**config.mk**
```make
export PLATFORM = asap7
export DESIGN_NAME = int_ctrl
export DESIGN_NICKNAME = d
export VERILOG_FILES = /design/src/rtl/int_ctrl.sv
export SDC_FILE = /design/constraint.sdc
export NUM_CORES = 1
export LEC_CHECK = 0
export BUFFER_PORTS_ARGS = -buffer_cell BUFx2_ASAP7_75t_R
export CAP_MARGIN = 10
export CORE_MARGIN = 1
export CORE_UTILIZATION = 41
export CORNER = TC
export DETAILED_ROUTE_END_ITERATION = 7
export GPL_TIMING_DRIVEN = 0
export PLACE_DENSITY_LB_ADDON = 0.1
export SLEW_MARGIN = 25
export SYNTH_ARGS = -nofsm -noshare
export SYNTH_HDL_FRONTEND = slang
export SYNTH_SLANG_ARGS = --single-unit
```
**constraint.sdc**
```tcl
# times in ps, capacitances in fF
create_clock -name clk -period 200 [get_ports clk]
set_input_delay 40 -clock clk [delete_from_list [all_inputs] [get_ports clk]]
set_output_delay 40 -clock clk [all_outputs]
set_load 1 [all_outputs]
```
**src/rtl/int_ctrl.sv**
```systemverilog
// Parametrised fixed-priority, vectored interrupt controller with per-source edge/level mode.
// Optional INT_SYNC_EN: adds a 2-flop synchroniser on int_src (all input latencies +2 cycles).
module int_ctrl #(
  parameter int              N_SRC      = 2,
  parameter int              IDW        = 1,
  parameter logic [N_SRC-1:0] EDGE_MODE = {N_SRC{1'b1}},
  parameter logic [31:0]     VEC_BASE   = 32'h0000_0004,
  parameter logic [31:0]     VEC_STRIDE = 32'h0000_0004
) (
  input  logic             clk,
  input  logic             reset,
  input  logic [N_SRC-1:0] int_src,
  input  logic             mask_we,
  input  logic [N_SRC-1:0] mask_wdata,
  output logic [N_SRC-1:0] mask,
  output logic [N_SRC-1:0] pending,
  output logic             int_req,
  output logic [IDW-1:0]   int_id,
  output logic [31:0]      int_vec,
  input  logic             int_ack,
  input  logic             int_ret,
  output logic             in_service
);

  typedef enum logic [1:0] {IDLE, REQ, SERVICE} state_t;

  state_t           state, state_nxt;
  logic [N_SRC-1:0] s, s_d, edge_pend, set_pend, clr_pend, cand;
  logic [IDW-1:0]   winner;
  logic             load, ack_take;

`ifdef INT_SYNC_EN
  logic [N_SRC-1:0] sync1, sync2;

  always_ff @(posedge clk) begin
    if (reset) begin
      sync1 <= '0;
      sync2 <= '0;
    end else begin
      sync1 <= int_src;
      sync2 <= sync1;
    end
  end

  assign s = sync2;
`else
  assign s = int_src;
`endif

  assign set_pend = s & ~s_d;

  // NOTE: sequential state uses non-blocking assignments so every flop samples pre-edge values.
  always_ff @(posedge clk) begin
    if (reset) begin
      s_d       <= '0;
      edge_pend <= '0;
      mask      <= '0;
    end else begin
      s_d       <= s;
      // A new edge in the same cycle as the ack clear keeps the bit set.
      edge_pend <= (edge_pend & ~clr_pend) | set_pend;
      if (mask_we) mask <= mask_wdata;
    end
  end

  assign pending = (EDGE_MODE & edge_pend) | (~EDGE_MODE & s_d);
  assign cand    = pending & mask;

  // NOTE: every variable written in always_comb gets a default first, so no latch is inferred.
  always_comb begin
    winner = '0;
    for (int i = N_SRC - 1; i >= 0; i--) begin
      if (cand[i]) winner = IDW'(i);
    end
  end

  always_ff @(posedge clk) begin
    if (reset) state <= IDLE;
    else       state <= state_nxt;
  end

  always_comb begin
    state_nxt = state;
    load      = 1'b0;
    ack_take  = 1'b0;
    case (state)
      IDLE: begin
        if (|cand) begin
          state_nxt = REQ;
          load      = 1'b1;
        end
      end
      REQ: begin
        // Ack has precedence over withdrawal and over a simultaneous int_ret.
        if (int_ack) begin
          state_nxt = SERVICE;
          ack_take  = 1'b1;
        end else if (!cand[int_id]) begin
          state_nxt = IDLE;
        end
      end
      SERVICE: begin
        if (int_ret) state_nxt = IDLE;
      end
      default: state_nxt = IDLE;
    endcase
  end

  assign clr_pend = ack_take ? (N_SRC'(1) << int_id) : '0;

  always_ff @(posedge clk) begin
    if (reset) begin
      int_id  <= '0;
      int_vec <= VEC_BASE;
    end else if (load) begin
      int_id  <= winner;
      int_vec <= VEC_BASE + 32'(winner) * VEC_STRIDE;
    end
  end

  assign int_req    = (state == REQ);
  assign in_service = (state == SERVICE);

endmodule

```
**asap7_excerpts/config.mk**
```make
# From asap7/config.mk (excerpt)
# The design's config.mk overrides what is set with ?=.
export DONT_USE_CELLS          = *x1p*_ASAP7* *xp*_ASAP7*
export DONT_USE_CELLS          += SDF* ICG*
export PLACE_DENSITY ?= 0.60
export MIN_ROUTING_LAYER       ?= M2
export MIN_CLK_ROUTING_LAYER   ?= M4
export MAX_ROUTING_LAYER       ?= M7
```
**asap7_excerpts/tech.lef**
```lef
# From asap7/lef/asap7_tech_1x_201209.lef (excerpt)
LAYER M2
  TYPE ROUTING ;
  DIRECTION HORIZONTAL ;
  WIDTH 0.018 ;
  PITCH 0.045 0.036 ;
END M2
LAYER M3
  TYPE ROUTING ;
  DIRECTION VERTICAL ;
  PITCH 0.036 ;
  WIDTH 0.018 ;
END M3
LAYER M4
  TYPE ROUTING ;
  DIRECTION HORIZONTAL ;
  PITCH 0.048 ;
  WIDTH 0.024 ;
END M4
LAYER M5
  TYPE ROUTING ;
  DIRECTION VERTICAL ;
  PITCH 0.048 ;
  WIDTH 0.024 ;
END M5
LAYER M6
  TYPE ROUTING ;
  DIRECTION HORIZONTAL ;
  PITCH 0.064 ;
  WIDTH 0.032 ;
END M6
LAYER M7
  TYPE ROUTING ;
  DIRECTION VERTICAL ;
  PITCH 0.064 ;
  WIDTH 0.032 ;
  TYPE ROUTING ;
  DIRECTION VERTICAL ;
END M7
# From asap7/lef/asap7sc7p5t_28_R_1x_220121a.lef (excerpt)
SITE asap7sc7p5t
  CLASS CORE ;
  SIZE 0.054 BY 0.270 ;
END asap7sc7p5t
```
**asap7_excerpts/setRC.tcl**
```tcl
# From asap7/setRC.tcl (excerpt)
# kohm/um and fF/um, for estimates until the routed wires are extracted.
set_layer_rc -layer M2 -resistance 4.62311E-02 -capacitance 1.84542E-01
set_layer_rc -layer M3 -resistance 3.63251E-02 -capacitance 1.53955E-01
set_layer_rc -layer M4 -resistance 2.03083E-02 -capacitance 1.89434E-01
set_layer_rc -layer M5 -resistance 1.93005E-02 -capacitance 1.71593E-01
set_layer_rc -layer M6 -resistance 1.18619E-02 -capacitance 1.76146E-01
set_layer_rc -layer M7 -resistance 1.25311E-02 -capacitance 1.47030E-01
set_wire_rc -signal -resistance 3.23151E-02 -capacitance 1.73323E-01
set_wire_rc -clock -resistance 5.13971E-02 -capacitance 1.44549E-01
```
**asap7_excerpts/cells.lib**
```liberty
/* Excerpt of the cell library that the flow read, with its values unchanged. Cells: for some kinds
   of gate, the type with the most total area after synthesis of the first run. It also covers part
   of the worst setup path after layout of the first run. Delay tables are given for some arcs of
   that path, cut to the rows and columns near its slews and loads. The other tables are samples,
   cut to their first index points. All files have the units and conditions of the first. Other
   cells, attributes and tables are omitted. */
/* asap7/lib/NLDM/asap7sc7p5t_INVBUF_RVT_TT_nldm_220122.lib.gz */
library (asap7sc7p5t_INVBUF_RVT_TT_nldm_211120) {
  delay_model : table_lookup;
  capacitive_load_unit (1,ff);
  leakage_power_unit : "1pW";
  time_unit : "1ps";
  voltage_unit : "1V";
  nom_temperature : 25;
  nom_voltage : 0.7;
  operating_conditions (PVT_0P7V_25C) {
    process : 1;
    temperature : 25;
    voltage : 0.7;
  }
  lu_table_template (delay_template_7x7_x1) {
    variable_1 : input_net_transition;
    variable_2 : total_output_net_capacitance;
  }
  power_lut_template (power_template_7x7_x1) {
    variable_1 : input_transition_time;
    variable_2 : total_output_net_capacitance;
  }
  cell (BUFx2_ASAP7_75t_R) {
    area : 0.0729;
    leakage_power () {
      value : 136.426;
    }
    pin (Y) {
      direction : output;
      function : "A";
      max_capacitance : 92.16;
      timing () {
        related_pin : "A";
        timing_sense : positive_unate;
        timing_type : combinational;
        cell_fall (delay_template_7x7_x1) {
          index_1 ("5, 10");
          index_2 ("1.44, 2.88");
          values ( \
            "18.469, 21.5177", \
            "20.1543, 23.2247" \
          );
        }
      }
      internal_power () {
        related_pin : "A";
        rise_power (power_template_7x7_x1) {
          index_1 ("5, 10, 20");
          index_2 ("1.44, 2.88");
          values ( \
            "0.173793, 0.182104", \
            "0.170148, 0.177769", \
            "0.162561, 0.167426" \
          );
        }
      }
    }
    pin (A) {
      direction : input;
      capacitance : 0.534279;
    }
  }
  cell (INVx1_ASAP7_75t_R) {
    area : 0.04374;
    leakage_power () {
      value : 51.1588;
    }
    pin (Y) {
      direction : output;
      function : "!A";
      max_capacitance : 46.08;
    }
    pin (A) {
      direction : input;
      capacitance : 0.619928;
    }
  }
  cell (INVx2_ASAP7_75t_R) {
    area : 0.05832;
    pin (Y) {
      direction : output;
      function : "!A";
      max_capacitance : 92.16;
      timing () {
        related_pin : "A";
        timing_sense : negative_unate;
        timing_type : combinational;
        cell_fall (delay_template_7x7_x1) {
          index_1 ("20, 40");
          index_2 ("1.44, 2.88");
          values ( \
            "9.59509, 12.9774", \
            "12.5998, 17.2747" \
          );
        }
      }
    }
    pin (A) {
      direction : input;
      capacitance : 1.19281;
    }
  }
}
/* asap7/lib/NLDM/asap7sc7p5t_SEQ_RVT_TT_nldm_220123.lib */
library (asap7sc7p5t_SEQ_RVT_TT_nldm_220123) {
  lu_table_template (delay_template_7x7) {
    variable_1 : input_net_transition;
    variable_2 : total_output_net_capacitance;
  }
  power_lut_template (passive_power_template_7x1) {
    variable_1 : input_transition_time;
  }
  cell (DFFHQNx1_ASAP7_75t_R) {
    area : 0.2916;
    leakage_power () {
      value : 229.737;
    }
    pin (QN) {
      direction : output;
      function : "IQN";
      max_capacitance : 46.08;
      timing () {
        related_pin : "CLK";
        timing_sense : non_unate;
        timing_type : rising_edge;
        cell_rise (delay_template_7x7) {
          index_1 ("10, 20");
          index_2 ("1.44, 2.88, 5.76");
          values ( \
            "53.4897, 61.4278, 74.7336", \
            "56.7494, 64.6866, 77.9935" \
          );
        }
      }
    }
    pin (CLK) {
      direction : input;
      capacitance : 0.474736;
      internal_power () {
        when : "(!D * !QN)";
        fall_power (passive_power_template_7x1) {
          index_1 ("5, 10, 20");
          values ( \
            "0.573837, 0.570405, 0.564506" \
          );
        }
      }
    }
    pin (D) {
      direction : input;
      capacitance : 0.558822;
    }
    ff (IQN,IQNN) {
      clocked_on : "CLK";
      next_state : "!D";
    }
  }
}
/* asap7/lib/NLDM/asap7sc7p5t_SIMPLE_RVT_TT_nldm_211120.lib.gz */
library (asap7sc7p5t_SIMPLE_RVT_TT_nldm_211120) {
  lu_table_template (delay_template_7x7_x1) {
    variable_1 : input_net_transition;
    variable_2 : total_output_net_capacitance;
  }
  cell (AND2x2_ASAP7_75t_R) {
    area : 0.08748;
    leakage_power () {
      value : 149.786;
    }
    pin (Y) {
      direction : output;
      function : "(A * B)";
      max_capacitance : 92.16;
      timing () {
        related_pin : "A";
        timing_sense : positive_unate;
        timing_type : combinational;
        cell_fall (delay_template_7x7_x1) {
          index_1 ("10, 20");
          index_2 ("1.44, 2.88");
          values ( \
            "21.725, 24.9537", \
            "25.4196, 28.5315" \
          );
        }
      }
    }
    pin (A) {
      direction : input;
      capacitance : 0.483326;
    }
    pin (B) {
      direction : input;
      capacitance : 0.526322;
    }
  }
}
```
Use of the excerpt's cells after synthesis of the first run
{"cell": "DFFHQNx1", "count": 10, "total_area_um2": 2.916}
{"cell": "BUFx2", "count": 31, "total_area_um2": 2.260}
{"cell": "INVx1", "count": 11, "total_area_um2": 0.481}
{"cell": "AND2x2", "count": 5, "total_area_um2": 0.437}
{"cell": "INVx2", "count": 1, "total_area_um2": 0.058}
{"cell": "types not in the excerpt (10)", "count": 23, "total_area_um2": 2.202}
{"cell": "all cells", "count": 81, "total_area_um2": 8.354}

Cell delays on the worst setup path of the routed design of the first run
Loads are pin plus wire capacitance. Wire resistance can move a delay away from a plain table lookup.
{"block": "layout_launch", "path_kind": "register to output", "launch_clk_at_ps": 38.6}
{"cell": "DFFHQNx1", "arc": "CLK -> QN", "edges": "rise -> rise", "wire_delay_in_ps": 0.0, "in_slew_ps": 18.2, "load_fF": 2.91, "cell_delay_ps": 64.1, "out_arrival_ps": 102.7}
{"cell": "INVx2", "arc": "A -> Y", "edges": "rise -> fall", "wire_delay_in_ps": 0.2, "in_slew_ps": 37.7, "load_fF": 1.18, "cell_delay_ps": 11.4, "out_arrival_ps": 114.4}
{"cell": "AND2x2", "arc": "A -> Y", "edges": "fall -> fall", "wire_delay_in_ps": 0.1, "in_slew_ps": 12.2, "load_fF": 0.58, "cell_delay_ps": 20.6, "out_arrival_ps": 135.0}
{"cell": "BUFx2", "arc": "A -> Y", "edges": "fall -> fall", "wire_delay_in_ps": 0.0, "in_slew_ps": 7.5, "load_fF": 1.14, "cell_delay_ps": 18.6, "out_arrival_ps": 153.7}
{"block": "layout_path_end", "t_arrival_ps": 153.8, "t_required_ps": 160.0, "setup_slack_ps": 6.2}

==> results of run 1 <==
-- power breakdown --
group	switching, uW	leakage [uW]	total (uW)	internal [uW]
registers	2.52	0.00225	66.6	64.0
logic	16.4	0.00915	36.2	19.7
clock network	18.4	0.000205	33.9	15.4
total	37.4	0.0116	137	99.2
-- layout make-up --
| class | instances | area [um2] |
|---|---|---|
| Clock buffer | 3 | 0.219 |
| Inverter | 12 | 0.539 |
| Tap cell | 32 | 0.933 |
| Fill cell | 143 | 7.09 |
| Tie cell | 30 | 1.31 |
| Multi-Input combinational cell | 27 | 2.60 |
| Timing Repair Buffer | 20 | 1.50 |
| Buffer | 31 | 2.26 |
| Sequential cell | 10 | 2.92 |
-- metrics by stage --
step / setup slack [ps] / instance area, um2 / cells
6_report: 6.19 / 12.3 / 165
5_1_grt: 0.133 / 12.3 / 165
4_1_cts: 2.30 / 12.2 / 164
3_5_place_dp: 27.4 / 11.8 / 159
3_3_place_gp: 27.5 / 11.8 / 159
2_1_floorplan: 33.8 / 9.62 / 110
-- cell families (layout without fill, tap and decap cells) --
group / Yosys count / count (layout) / share of synthesized area (%)
other: 1 / 30 / 0.524
AOI/OAI and AO/OA: 11 / 11 / 14.3
buffers and inverters: 43 / 66 / 33.5
and+or+nand+nor: 16 / 16 / 16.8
DFF: 10 / 10 / 34.9
-- timing repair --
item,4_1_cts,5_1_grt
setup buffers,2,1
setup endpoints to repair,2,1
pin swaps,0,0
gates resized for setup,0,0
-- final timing paths --
kind,start,depth (start not counted),to
worst min-delay path,reset,2,state[1]
worst max register to register,state[1],5,pending[1]
worst min register to register,s_d[1],1,pending[1]
worst max-delay path,state[1],3,in_service
-- sequential cells by signal, summed over array words and instances (netlist names) --
register,flops
s_d,2
state,2
int_vec,1
mask,2
int_id,1
pending,2
-- cell usage after synthesis (all sizes together) --
master / instances / share of area [%]
NAND2: 3 / 3.1
OA211: 2 / 2.8
BUF: 31 / 27
AND2: 5 / 5.2
AO21: 3 / 3.1
DFFHQN: 10 / 35
NOR2: 2 / 2.1
AOI21: 3 / 4.2
TIELO: 1 / 0.52
OAI21: 1 / 1.4
OR2: 2 / 2.1
INV: 12 / 6.5
AO32: 2 / 2.8
OR3: 4 / 4.2
-- routing by layer --
metal | wire [um] | track usage [%]
M2 | 50 | 8.57
M3 | 53 | 6.84
M4 | 26 | 3.50
M5 | 15 | 3.89
M6 | 0 | 0
M7 | 0 | 0
==> results by stage, run 1 <==
Timing:
- The number of hold violations in the final report is 0.
- For the pin with the worst max-slew slack, the measured transition is approximately 38 ps.
- The final-report max-slew violation count is 0.
- The post-route clock skew is ~2.3 ps.
- Across all hold checks on the routed design, the worst slack comes to around 14 ps.
- Summed over all failing endpoints, the final setup total negative slack is 0 ps.
- The maximum achievable frequency is slightly above 5 GHz.
- Setup repair after global routing left no endpoint under its margin.
- The headroom to the max-slew limit is between 80% and 90%.
- The ratio of final minimum period to clock period is 96.9%.
- The smallest clock period supported by the final layout is computed as between 150 and 200 ps.
- Setup violations remaining at the end of the flow were counted as 0.

Setup path:
- The worst setup path is captured at an output port.
- The slowest stage of the critical path is the DFFHQNx1 cell.
- The total buffers and inverters traversed by the critical path is 2.
- Walking the worst path, the cells encountered are INVx2 > AND2x2 > BUFx2.
- In this design, the largest share of critical-path delay is due to flip-flops.
- The arrival time at the worst endpoint is around 150 ps.
- Across all register-to-register paths, the minimum setup slack is 9 ps.
- The worst setup path category is register to output port.
- The kind of start point of the critical path is a register.
- The required arrival time at the worst endpoint is ~160 ps.
- The critical-path maximum fanout is 4.
- On the worst path, the slowest cell contributes a delay of roughly 64 ps.

Drt:
- The detail-routed net length per standard cell is between 0.8 and 0.9 um.
- The total length of routed wires is around 150 um.
- The first detailed-routing pass ran for 2 iterations.
- For this run, design rule violations remaining after detail routing come to 0.
- The initial detailed-routing violation count is 6.
- Across all layers, the routed design uses around 660 vias.
- Once detail routing completed, the nets flagged for antenna violations numbered 0.
- The average vias per placed instance is 3.97.

Place:
- During placement, the flow inserted port buffers numbering 17.
- Detailed placement finished with a half-perimeter wire length of 132 um.
- Routability-driven placement finished with a final weighted congestion of 0.495.

Power:
- The analysis attributes to cell leakage a power of 0.0116 uW.
- The total power is 137 uW.
- The power density over the cells is 11100 nW/um2.
- VDD sags by at most roughly 0.0034 V.

Flow run:
- The max-capacitance violation count is 0.

Floorplan:
- After floorplanning, the core was sized to cover between 15 and 20 um2.
- The overall die width is between 6 and 7 um.
- Once the floorplan was initialized, standard cells occupied a little over two fifths of the core.
- After floorplanning, the core was divided into 16 placement rows.
- The I/O pin count is between 40 and 50.
- The die covers ~42 um2.
- The vertical extent of the die is around 6.5 um.

Synth:
- After synthesis, the netlist uses 15 different library cells.
- For this run, the number of Yosys warnings is 1.
- After synthesis the cells add up to 8.35 um2.
- The average instance area after synthesis is 0.103 um2.
- Sequential cells were found to cover 34.9% of the synthesized design area.
- The synthesized netlist cell count is roughly 80.
- The flip-flop and latch count after synthesis is 10.

Clock network:
- The later-pin clock latency in the skew report is 39 ps.
- After clock tree synthesis, the clock-pin slew on the worst setup and hold paths is around 18 ps.
- The buffer type at the clock tree root is BUFx2.
- TritonCTS built the clock tree.
- The worst-case clock buffer depth is 2.
- CTS saw 10 sinks.
- The H-tree level count is 1.
- Counting the buffers created by CTS gives 3.
- The cts-stage hold buffer count is 0.

Cells and area:
- The leading cell type in the layout, fill and taps excluded is BUFx2.
- The fraction of final layout cells with drive strength greater than 1 is between 40 and 50%.
- At the end of the flow, the number of nets in the layout was approximately 140.
- Cells fill between 60% and 70% of the core in the end.
- The area added between synthesis and finish is 47.0%.
- In the layout the commonest cells are BUFx2 (51), TIELOx1 (30), INVx1 (11).
- The final antenna diode count is 0.

Global routing:
- The number of global-route vias before repair is roughly 630.
- The all-layer global routing usage is approximately 4.5%.
- Summed over all layers, the global routing overflow is 0.
- The pin count of the biggest net entering global routing is 7.
- The first global-routing pass estimated 236 um of wire.

Worst hold path:
- The worst hold path belongs to the class primary input to register.

Outcome:
- The flow ran to the end, and the final reports show no timing, DRC or antenna violations.
Power figures use the tool's default switching activity.
==> run 2: changes to the inputs <==
--- a/config.mk
+++ b/config.mk
@@ -7,2 +7,3 @@
 export LEC_CHECK = 0
+export ABC_AREA = 1
 export BUFFER_PORTS_ARGS = -buffer_cell BUFx2_ASAP7_75t_R
@@ -10,3 +11,3 @@
 export CORE_MARGIN = 1
-export CORE_UTILIZATION = 41
+export CORE_UTILIZATION = 42
 export CORNER = TC
@@ -14,3 +15,3 @@
 export GPL_TIMING_DRIVEN = 0
-export PLACE_DENSITY_LB_ADDON = 0.1
+export PLACE_DENSITY = 0.78
 export SLEW_MARGIN = 25
--- a/constraint.sdc
+++ b/constraint.sdc
@@ -4,2 +4,2 @@
 set_output_delay 40 -clock clk [all_outputs]
-set_load 1 [all_outputs]
+set_load 10 [all_outputs]
==> run 2 against run 1 <==
Net effect: largest power group is now combinational cells; critical path type unchanged; count of clock-buffer cells in the layout grew 1; worst hold slack lost 8.1 ps; critical endpoint unchanged; cell area grew 16%; utilization grew 8.2 points; wire length grew 15%; clock power grew 34%; the run now ends with setup timing unresolved; power grew 48%; maximum frequency shrank 6.6%; register-to-register slack gained 19 ps; highest routed layer unchanged; sequential cell count is the same.
==> results by stage, run 2 <==
Timing:
- Setup repair after global routing could not meet its margin everywhere.
- After layout, the worst setup slack is -7.51 ps.
- The worst hold slack across all endpoints is 6.06 ps.
- The final setup violation count is 2.
- The number of hold violations in the final report came to 0.
- The maximum achievable frequency is about 4.8 GHz.
- The slew at the pin with the worst max-slew slack is approximately 50 ps.
- The final-report max-slew violation count came to 0.
- The shortest clock period the worst path allows after layout is 208 ps.
- The ratio of final minimum period to clock period is 104%.
- Between clock sinks in the finished design, the worst skew comes to around 2.9 ps.
- The headroom to the max-slew limit is between 80 and 90%.

Cells and area:
- The count of nets after finishing is roughly 150.
- From synthesis to final layout, the design area changed by 55.3%.
- The library cells used most frequently in the layout, excluding fill and tap cells, are BUFx2 (42), TIELOx1 (30), BUFx3 (15).
- The total area of multi-input combinational cells is approximately 3.3 um2.
- The final antenna diode count is 0.
- Counting the fill cells in the layout gives 130.
- In the final layout, the share of cells above drive strength 1 is 54.2%.
- Across the whole layout, storage elements account for ~3 um2.
- The library cell used most frequently in the layout, excluding fill and tap cells, is BUFx2.
- The post-route standard cell area excluding fillers is 14.2 um2.
- Excluding fillers, the count of instances in the completed layout stands at approximately 170.

Worst hold path:
- The type of the tightest min-delay check is primary input to register.
- In this run the most critical hold path is launched from reset.

Drt:
- The number of nets with antenna violations after detailed routing is 0.
- The total vias in the final route is slightly below 700.
- Before antenna repair, the detailed router went through 2 iterations.
- The average vias per placed instance is approximately 3.9.
- Dividing the detail-routed wire length by the instance count gives around 0.97 um.
- After the first detailed-routing iteration, the DRC count stood at 10.
- The number of remaining DRC errors is 0.
- The total length of routed wires is ~170 um.

Global routing:
- The all-layer global routing usage is under 10%.
- The first-pass GRT wire length is between 200 and 300 um.
- Entering global routing, the biggest net connects 7 pins.
- The number of global-route vias before repair came to roughly 680.
- The total congestion overflow after global routing is 0.

Clock network:
- At the later pin of the worst-skew pair, clock insertion delay measures approximately 40 ps.
- The clock-pin transition on the worst setup and hold timing paths is 19 ps.
- Clock tree synthesis selected as its root buffer the cell BUFx2.
- The CTS tree is built.
- The clock sink count is 10.
- The cts-stage hold buffer count is 0.
- The worst-case clock buffer depth is 2.
- The H-tree level count is 1.
- Buffers inserted during clock tree synthesis total 3.

Power:
- Per report_power, the sequential group accounts for about a third of the total.
- The clock network is responsible for about 22% of the overall power.
- Dividing total power by cell area gives a power density of about 14000 nW/um2.
- The net switching power is about 88 uW.
- The power share of the combinational group is between 40% and 50%.
- Of the total power, the share spent switching nets is between 40% and 50%.
- The worst-case vdd ir drop is roughly 0.0055 V.
- The cell leakage power is between 0.015 and 0.02 uW.
- The internal portion of the total power is about 110 uW.

Synth:
- The most frequent cell after synthesis is BUFx2.
- For this run, the register share of the synthesized area comes to 31.9%.
- Synthesis produced a netlist whose cell count is 83.
- The number of distinct standard cells referenced by the synthesized netlist is 18.
- The most area-hungry cell type in the Yosys netlist is DFFHQNx1.
- The most common flop cell mapped by yosys is DFFHQNx1.
- Summing the areas of all compound-gate instances in the mapped netlist gives about a fifth of the synthesized area.
- The flip-flop and latch count after synthesis is 10.
- For this run, asynchronously set or reset flops after synthesis account for 0%.
- By area the synthesized netlist is led by DFFHQNx1 (32%), BUFx2 (25%), OA21x2 (6.7%).
- The cell area after synthesis is about 9 um2.
- The top-area cell type share of the netlist area is 31.9%.
- The commonest cells after synthesis are BUFx2 (31), DFFHQNx1 (10), INVx1 (9).
- The synthesized netlist devotes 0% of its cell area to adder and majority cells.
- By area, the combinational part of the netlist is dominated by buffers and inverters.
- The synthesized netlist devotes between 10% and 20% of its cell area to simple gates.
- The average instance area after synthesis is roughly 0.11 um2.
- The synthesized netlist devotes 0% of its cell area to XOR and XNOR gates.
- The synthesis warning total is 1.

Outcome:
- The final reports fail on setup timing.
- The flow ran to the end, but the final reports show violations.

Floorplan:
- In this run the vertical extent of the chip is roughly 6.7 um.
- The area of the die is ~44 um2.
- The floorplan has 16 rows.
- In this run the count of I/O pins placed on the die edge is 48.
- For this configuration, the core starts out at a cell density of 46.1%.
- The area of the placeable core is between 15 and 20 um2.
- Measured along the x axis, the die boundary spans about 6.7 um.

Place:
- The cell total after placement is 160.
- Summed over all nets, the half-perimeter wirelength after detailed placement is between 100 and 150 um.
- The count of buffers from port buffering is 16.
- The instance area at placement is 12.5 um2.
- Routability-driven placement finished with a final weighted congestion of ~0.51.

Setup path:
- For the worst setup path, the data required time is 160 ps.
- The startpoint of the worst register-to-register path is state[1].
- The worst setup path is captured at an output port.
- At the worst endpoint, the arrival time is 168 ps.
- Of all nets on the critical path, the largest fanout is 4.
- The setup path with the least slack is of type register to output port.
- The worst setup path is launched from a register.
- The critical path startpoint is state[0].

Flow run:
- Across the run, the number of max-cap violations was 0.
==> run 2: cell count changes in the layout (fill, tap and decap cells not counted), moves of 3 or more <==
cell / delta
AND2x2: -3
AO21x1: -3
BUFx2: -9
BUFx3: +12
BUFx6f: +3
OA21x2: +6
OAI21x1: +4
OR3x1: -4
==> run 2: logic make-up after synthesis <==
kind of cell	after synthesis
AOI/OAI and AO/OA	16
and+or+nand+nor	13
other	1
buffers and inverters	43
DFF	10
==> run 2: area by class of cell <==
type                            instances  share of cell area, %
Tap cell                               32                   6.57
Multi-Input combinational cell         29                   23.2
Sequential cell                        10                   20.6
Tie cell                               30                   9.24
Inverter                               11                   3.80
Timing Repair Buffer                   26                   17.1
Buffer                                 32                   17.0
Clock buffer                            4                   2.36
==> run 2: layer usage <==
metal	vias up	wire [um]	part of all wire [%]	global-route usage, %
M7	-	0	0	0
M6	0	0	0	0
M5	0	16	9.5	2.68
M4	25	24	14	4.27
M3	50	74	44	8.62
M2	296	52	31	7.63
M1	310	-	-	-
==> run 2: critical path, stage by stage, from the launching register on <==
cell and delay [ps]:
DFFHQNx2 76, AND2x4 30, BUFx12f 20
==> run 2: power groups by stage <==
stage	sequential (uW)	combinational, uW	clock [uW]
2_1_floorplan	68.8	74.4	0
3_3_place_gp	69.0	82.0	0
3_5_place_dp	69.2	82.2	0
4_1_cts	66.1	88.5	45.2
5_1_grt	66.0	93.8	48.3
6_report	65.9	91.1	45.4
==> run 2: path summary, 6_finish.rpt <==
| path | to | slack [ps] | depth (start not counted) |
|---|---|---|---|
| max | in_service | -8 | 2 |
| min | state[0] | 6 | 2 |
| min reg2reg | int_vec[2] | 52 | 1 |
| max reg2reg | state[0] | 28 | 5 |
==> run 2: through the flow <==
step	TNS, ps	setup slack (ps)	power (uW)	utilization (%)
after floorplan	0	6.74	143	-
after global routing	-28.3	-13.2	208	71.6
after CTS	-13.7	-11.0	200	69.3
after global placement	0	12.7	151	63.1
final	-9.99	-7.51	202	71.6
after detailed placement	0	11.9	151	63.1
==> run 2: what timing repair did <==
item / 4_1_cts / 5_1_grt
endpoints found under the setup margin: 8 / 5
resized for setup: 13 / 4
hold endpoints to repair: 0 / 0
setup buffers: 7 / 3
pin swaps: 1 / 0
==> run 3: changes to the inputs <==
- ABC_AREA: 1 -> 0
- CORE_UTILIZATION: 42 -> 30
- PLACE_DENSITY: 0.78 -> 0.61
==> run 3 against run 2 <==
Net effect: the run still ends with setup timing unresolved; cell area decreased by 8.1%; via count decreased by 4.8%; count of clock-buffer cells in the layout unchanged; first-iteration DRC count increased by 80%; clock power decreased by 2%; sequential share of layout area increased by 1.7 points; combinational power decreased by 3.4%; register-to-register slack got worse by 19 ps; wire length decreased by 9.5%; sequential power increased by 0.8%; largest cell class unchanged; largest power group unchanged.
==> results by stage, run 3 (synthesis results as in run 1) <==
Timing:
- The number of hold violations in the final report came to 0.
- The final-layout setup total negative slack is -5.78 ps.
- The headroom to the max-slew limit is 84.1%.
- The slew at the pin with the worst max-slew slack is 50.8 ps.
- The final setup violation count is 2.
- The shortest clock period the worst path allows after layout is 204 ps.
- Once routing completed, OpenROAD measured the worst setup slack at -3.98 ps.
- The post-route clock skew is 2.47 ps.
- Setup repair after global routing could not meet its margin everywhere.
- The final critical path takes up 102% of the cycle.
- Derived from the worst setup path, the maximum achievable clock frequency is between 4 and 5 GHz.
- The final-report max-slew violation count is 0.

Floorplan:
- The vertical extent of the die is slightly above 7 um.
- The floorplan step set the die width to between 7 and 8 um.
- Once the floorplan was initialized, standard cells occupied between 30% and 40% of the core.
- The floorplan step defined a die boundary enclosing 53.0 um2.
- The area of the placeable core is between 20 and 30 um2.
- The row count is 19.
- 48 I/O pins were placed.

Drt:
- After detailed routing, the average wire length per cell comes to 0.874 um.
- Once detail routing completed, the nets flagged for antenna violations numbered 0.
- The number of remaining DRC errors is 0.
- The total vias in the final route is approximately 650.
- In this run, the number of DRC markers left after iteration 0 of detailed routing was 18.
- After detailed routing, the total wire length is 152 um.
- The pre-antenna-repair detailed-routing pass consisted of 2 iterations.
- The average vias per placed instance is roughly 3.7.

Worst hold path:
- The type of the tightest min-delay check is primary input to register.

Setup path:
- Data on the critical path is required at its endpoint by roughly 160 ps.
- The arrival time at the worst endpoint is roughly 160 ps.
- The worst setup path is launched from a register.
- In this run the worst path has a maximum fanout of 4.
- The critical path goes through INVx1 > AND2x2 > BUFx6f.
- The kind of cell with the highest combined delay along the critical path is flip-flops.
- The total buffers and inverters traversed by the critical path is 2.
- The worst setup path is captured at an output port.
- By startpoint and endpoint, the worst setup path is classified as register to output port.
- The slowest stage of the critical path is the DFFHQNx1 cell.
- The critical path's largest stage delay is ~62 ps.

Cells and area:
- Cells fill between 40 and 50% of the core in the end.
- The sequential standard cell area is slightly below 3 um2.
- Summing all multi-input logic gate instances after layout gives between 2 and 3 um2.
- The layout filler cell count is 159.
- The post-route standard cell area excluding fillers is around 13 um2.
- The count of nets after finishing is 146.
- The number of antenna diodes in the final layout is 0.
- The count of non-filler cells in the finished layout is about 170.
- The area added between synthesis and finish is 56.2%.
- Of the cells placed in the final design, the portion with a size suffix greater than 1 is 50.0%.
- The leading cell type in the layout, fill and taps excluded is BUFx2.
- The library cells used most frequently in the layout, excluding fill and tap cells, are BUFx2 (43), TIELOx1 (30), INVx1 (10), BUFx3 (10), DFFHQNx1 (10).

Global routing:
- The all-layer global routing usage is ~3.7%.
- The first global-routing pass estimated between 200 and 250 um of wire.
- The number of global-route vias before repair came to approximately 620.
- The total congestion overflow after global routing is 0.
- Entering global routing, the biggest net connects 7 pins.

Power:
- The sequential fraction of design power is about a third.
- Cell internal power was estimated by the tool at 112 uW.
- Summed over all nets, the switching power comes to between 80 and 90 uW.
- The portion of total power attributed to the clock network is 22.5%.
- The cell leakage power is around 0.013 uW.
- For this design the ratio of total power to cell area is roughly 15000 nW/um2.
- The share of total power dissipated in combinational logic is about 44%.
- The fraction of power spent switching nets is between 40 and 50%.
- IR analysis of the VDD net gives a maximum drop of roughly 0.005 V.

Place:
- The instance area at placement is ~12 um2.
- At the end of routability-driven placement, the weighted congestion stood at 0.469.
- The number of placed instances, taps included, is about 170.
- The post-placement worst setup slack is 19.2 ps.
- During placement, the flow inserted port buffers numbering 17.
- The post-detailed-placement half-perimeter wirelength is ~140 um.

Clock network:
- Clock-pin slew was measured on the worst setup and hold paths at roughly 20 ps.
- Buffers inserted to repair hold after CTS numbered 0.
- The buffer type at the clock tree root is BUFx2.
- The H-tree level count is 1.
- The number of clock buffers added by TritonCTS is 3.
- The later-pin clock latency in the skew report is 39 ps.
- The CTS tree is built.
- Clock tree synthesis found a total of 10 sinks.
- The clock passes through at most 2 buffers.

Flow run:
- The max-capacitance violation count is 0.

Outcome:
- The flow ran to the end, but the final reports show violations.
- The checks that failed: setup timing.
run 3: changes by cell type in the layout (fill, tap and decap cells not counted), moves of 3 or more:
cell     change
AND2x2       +3
OA21x2       -6
OR3x1        +4
AO21x1       +3
BUFx3        -5
OAI21x1      -4
run 3: per-stage QoR:
step | power, uW | hold slack (ps)
floorplan | 142 | 34.7
global placement | 151 | 53.2
detailed placement | 151 | 53.9
CTS | 197 | 13.6
global route | 205 | 11.9
finish | 199 | 13.9
run 3: what timing repair did:
| action | 4_1_cts | 5_1_grt |
|---|---|---|
| endpoints found under the setup margin | 4 | 7 |
| setup buffers | 3 | 2 |
| gates resized for setup | 9 | 5 |
run 3: power by group through the flow:
stage | Sequential (uW) | Clock [uW] | Combinational [uW]
2_1_floorplan | 69.0 | 0 | 72.7
3_3_place_gp | 69.4 | 0 | 81.2
3_5_place_dp | 69.4 | 0 | 81.4
4_1_cts | 66.7 | 45.6 | 85.0
5_1_grt | 66.4 | 48.6 | 90.5
6_report | 66.4 | 44.7 | 88.0
run 3: worst paths after layout:
| check | from | to | slack, ps | cells after the start |
|---|---|---|---|---|
| worst max-delay path | state[0] | int_req | -4 | 3 |
| worst min-delay path | reset | state[1] | 14 | 2 |
| worst max register to register | state[1] | pending[1] | 8 | 5 |
| worst min register to register | s_d[1] | pending[1] | 53 | 1 |
run 3: cell type report:
cell class                      instances  area share [%]
Sequential cell                        10            22.3
Tie cell                               30            10.1
Buffer                                 31            17.4
Inverter                               12            4.25
Tap cell                               38            8.49
Multi-Input combinational cell         27            19.9
Timing Repair Buffer                   22            15.0
Clock buffer                            4            2.57
run 3: metal layers:
metal  wire length [um]  global-route usage, %
M2                   43                   5.46
M3                   54                   5.36
M4                   29                   3.74
M5                   25                   4.32
M6                    0                      0
M7                    0                      0
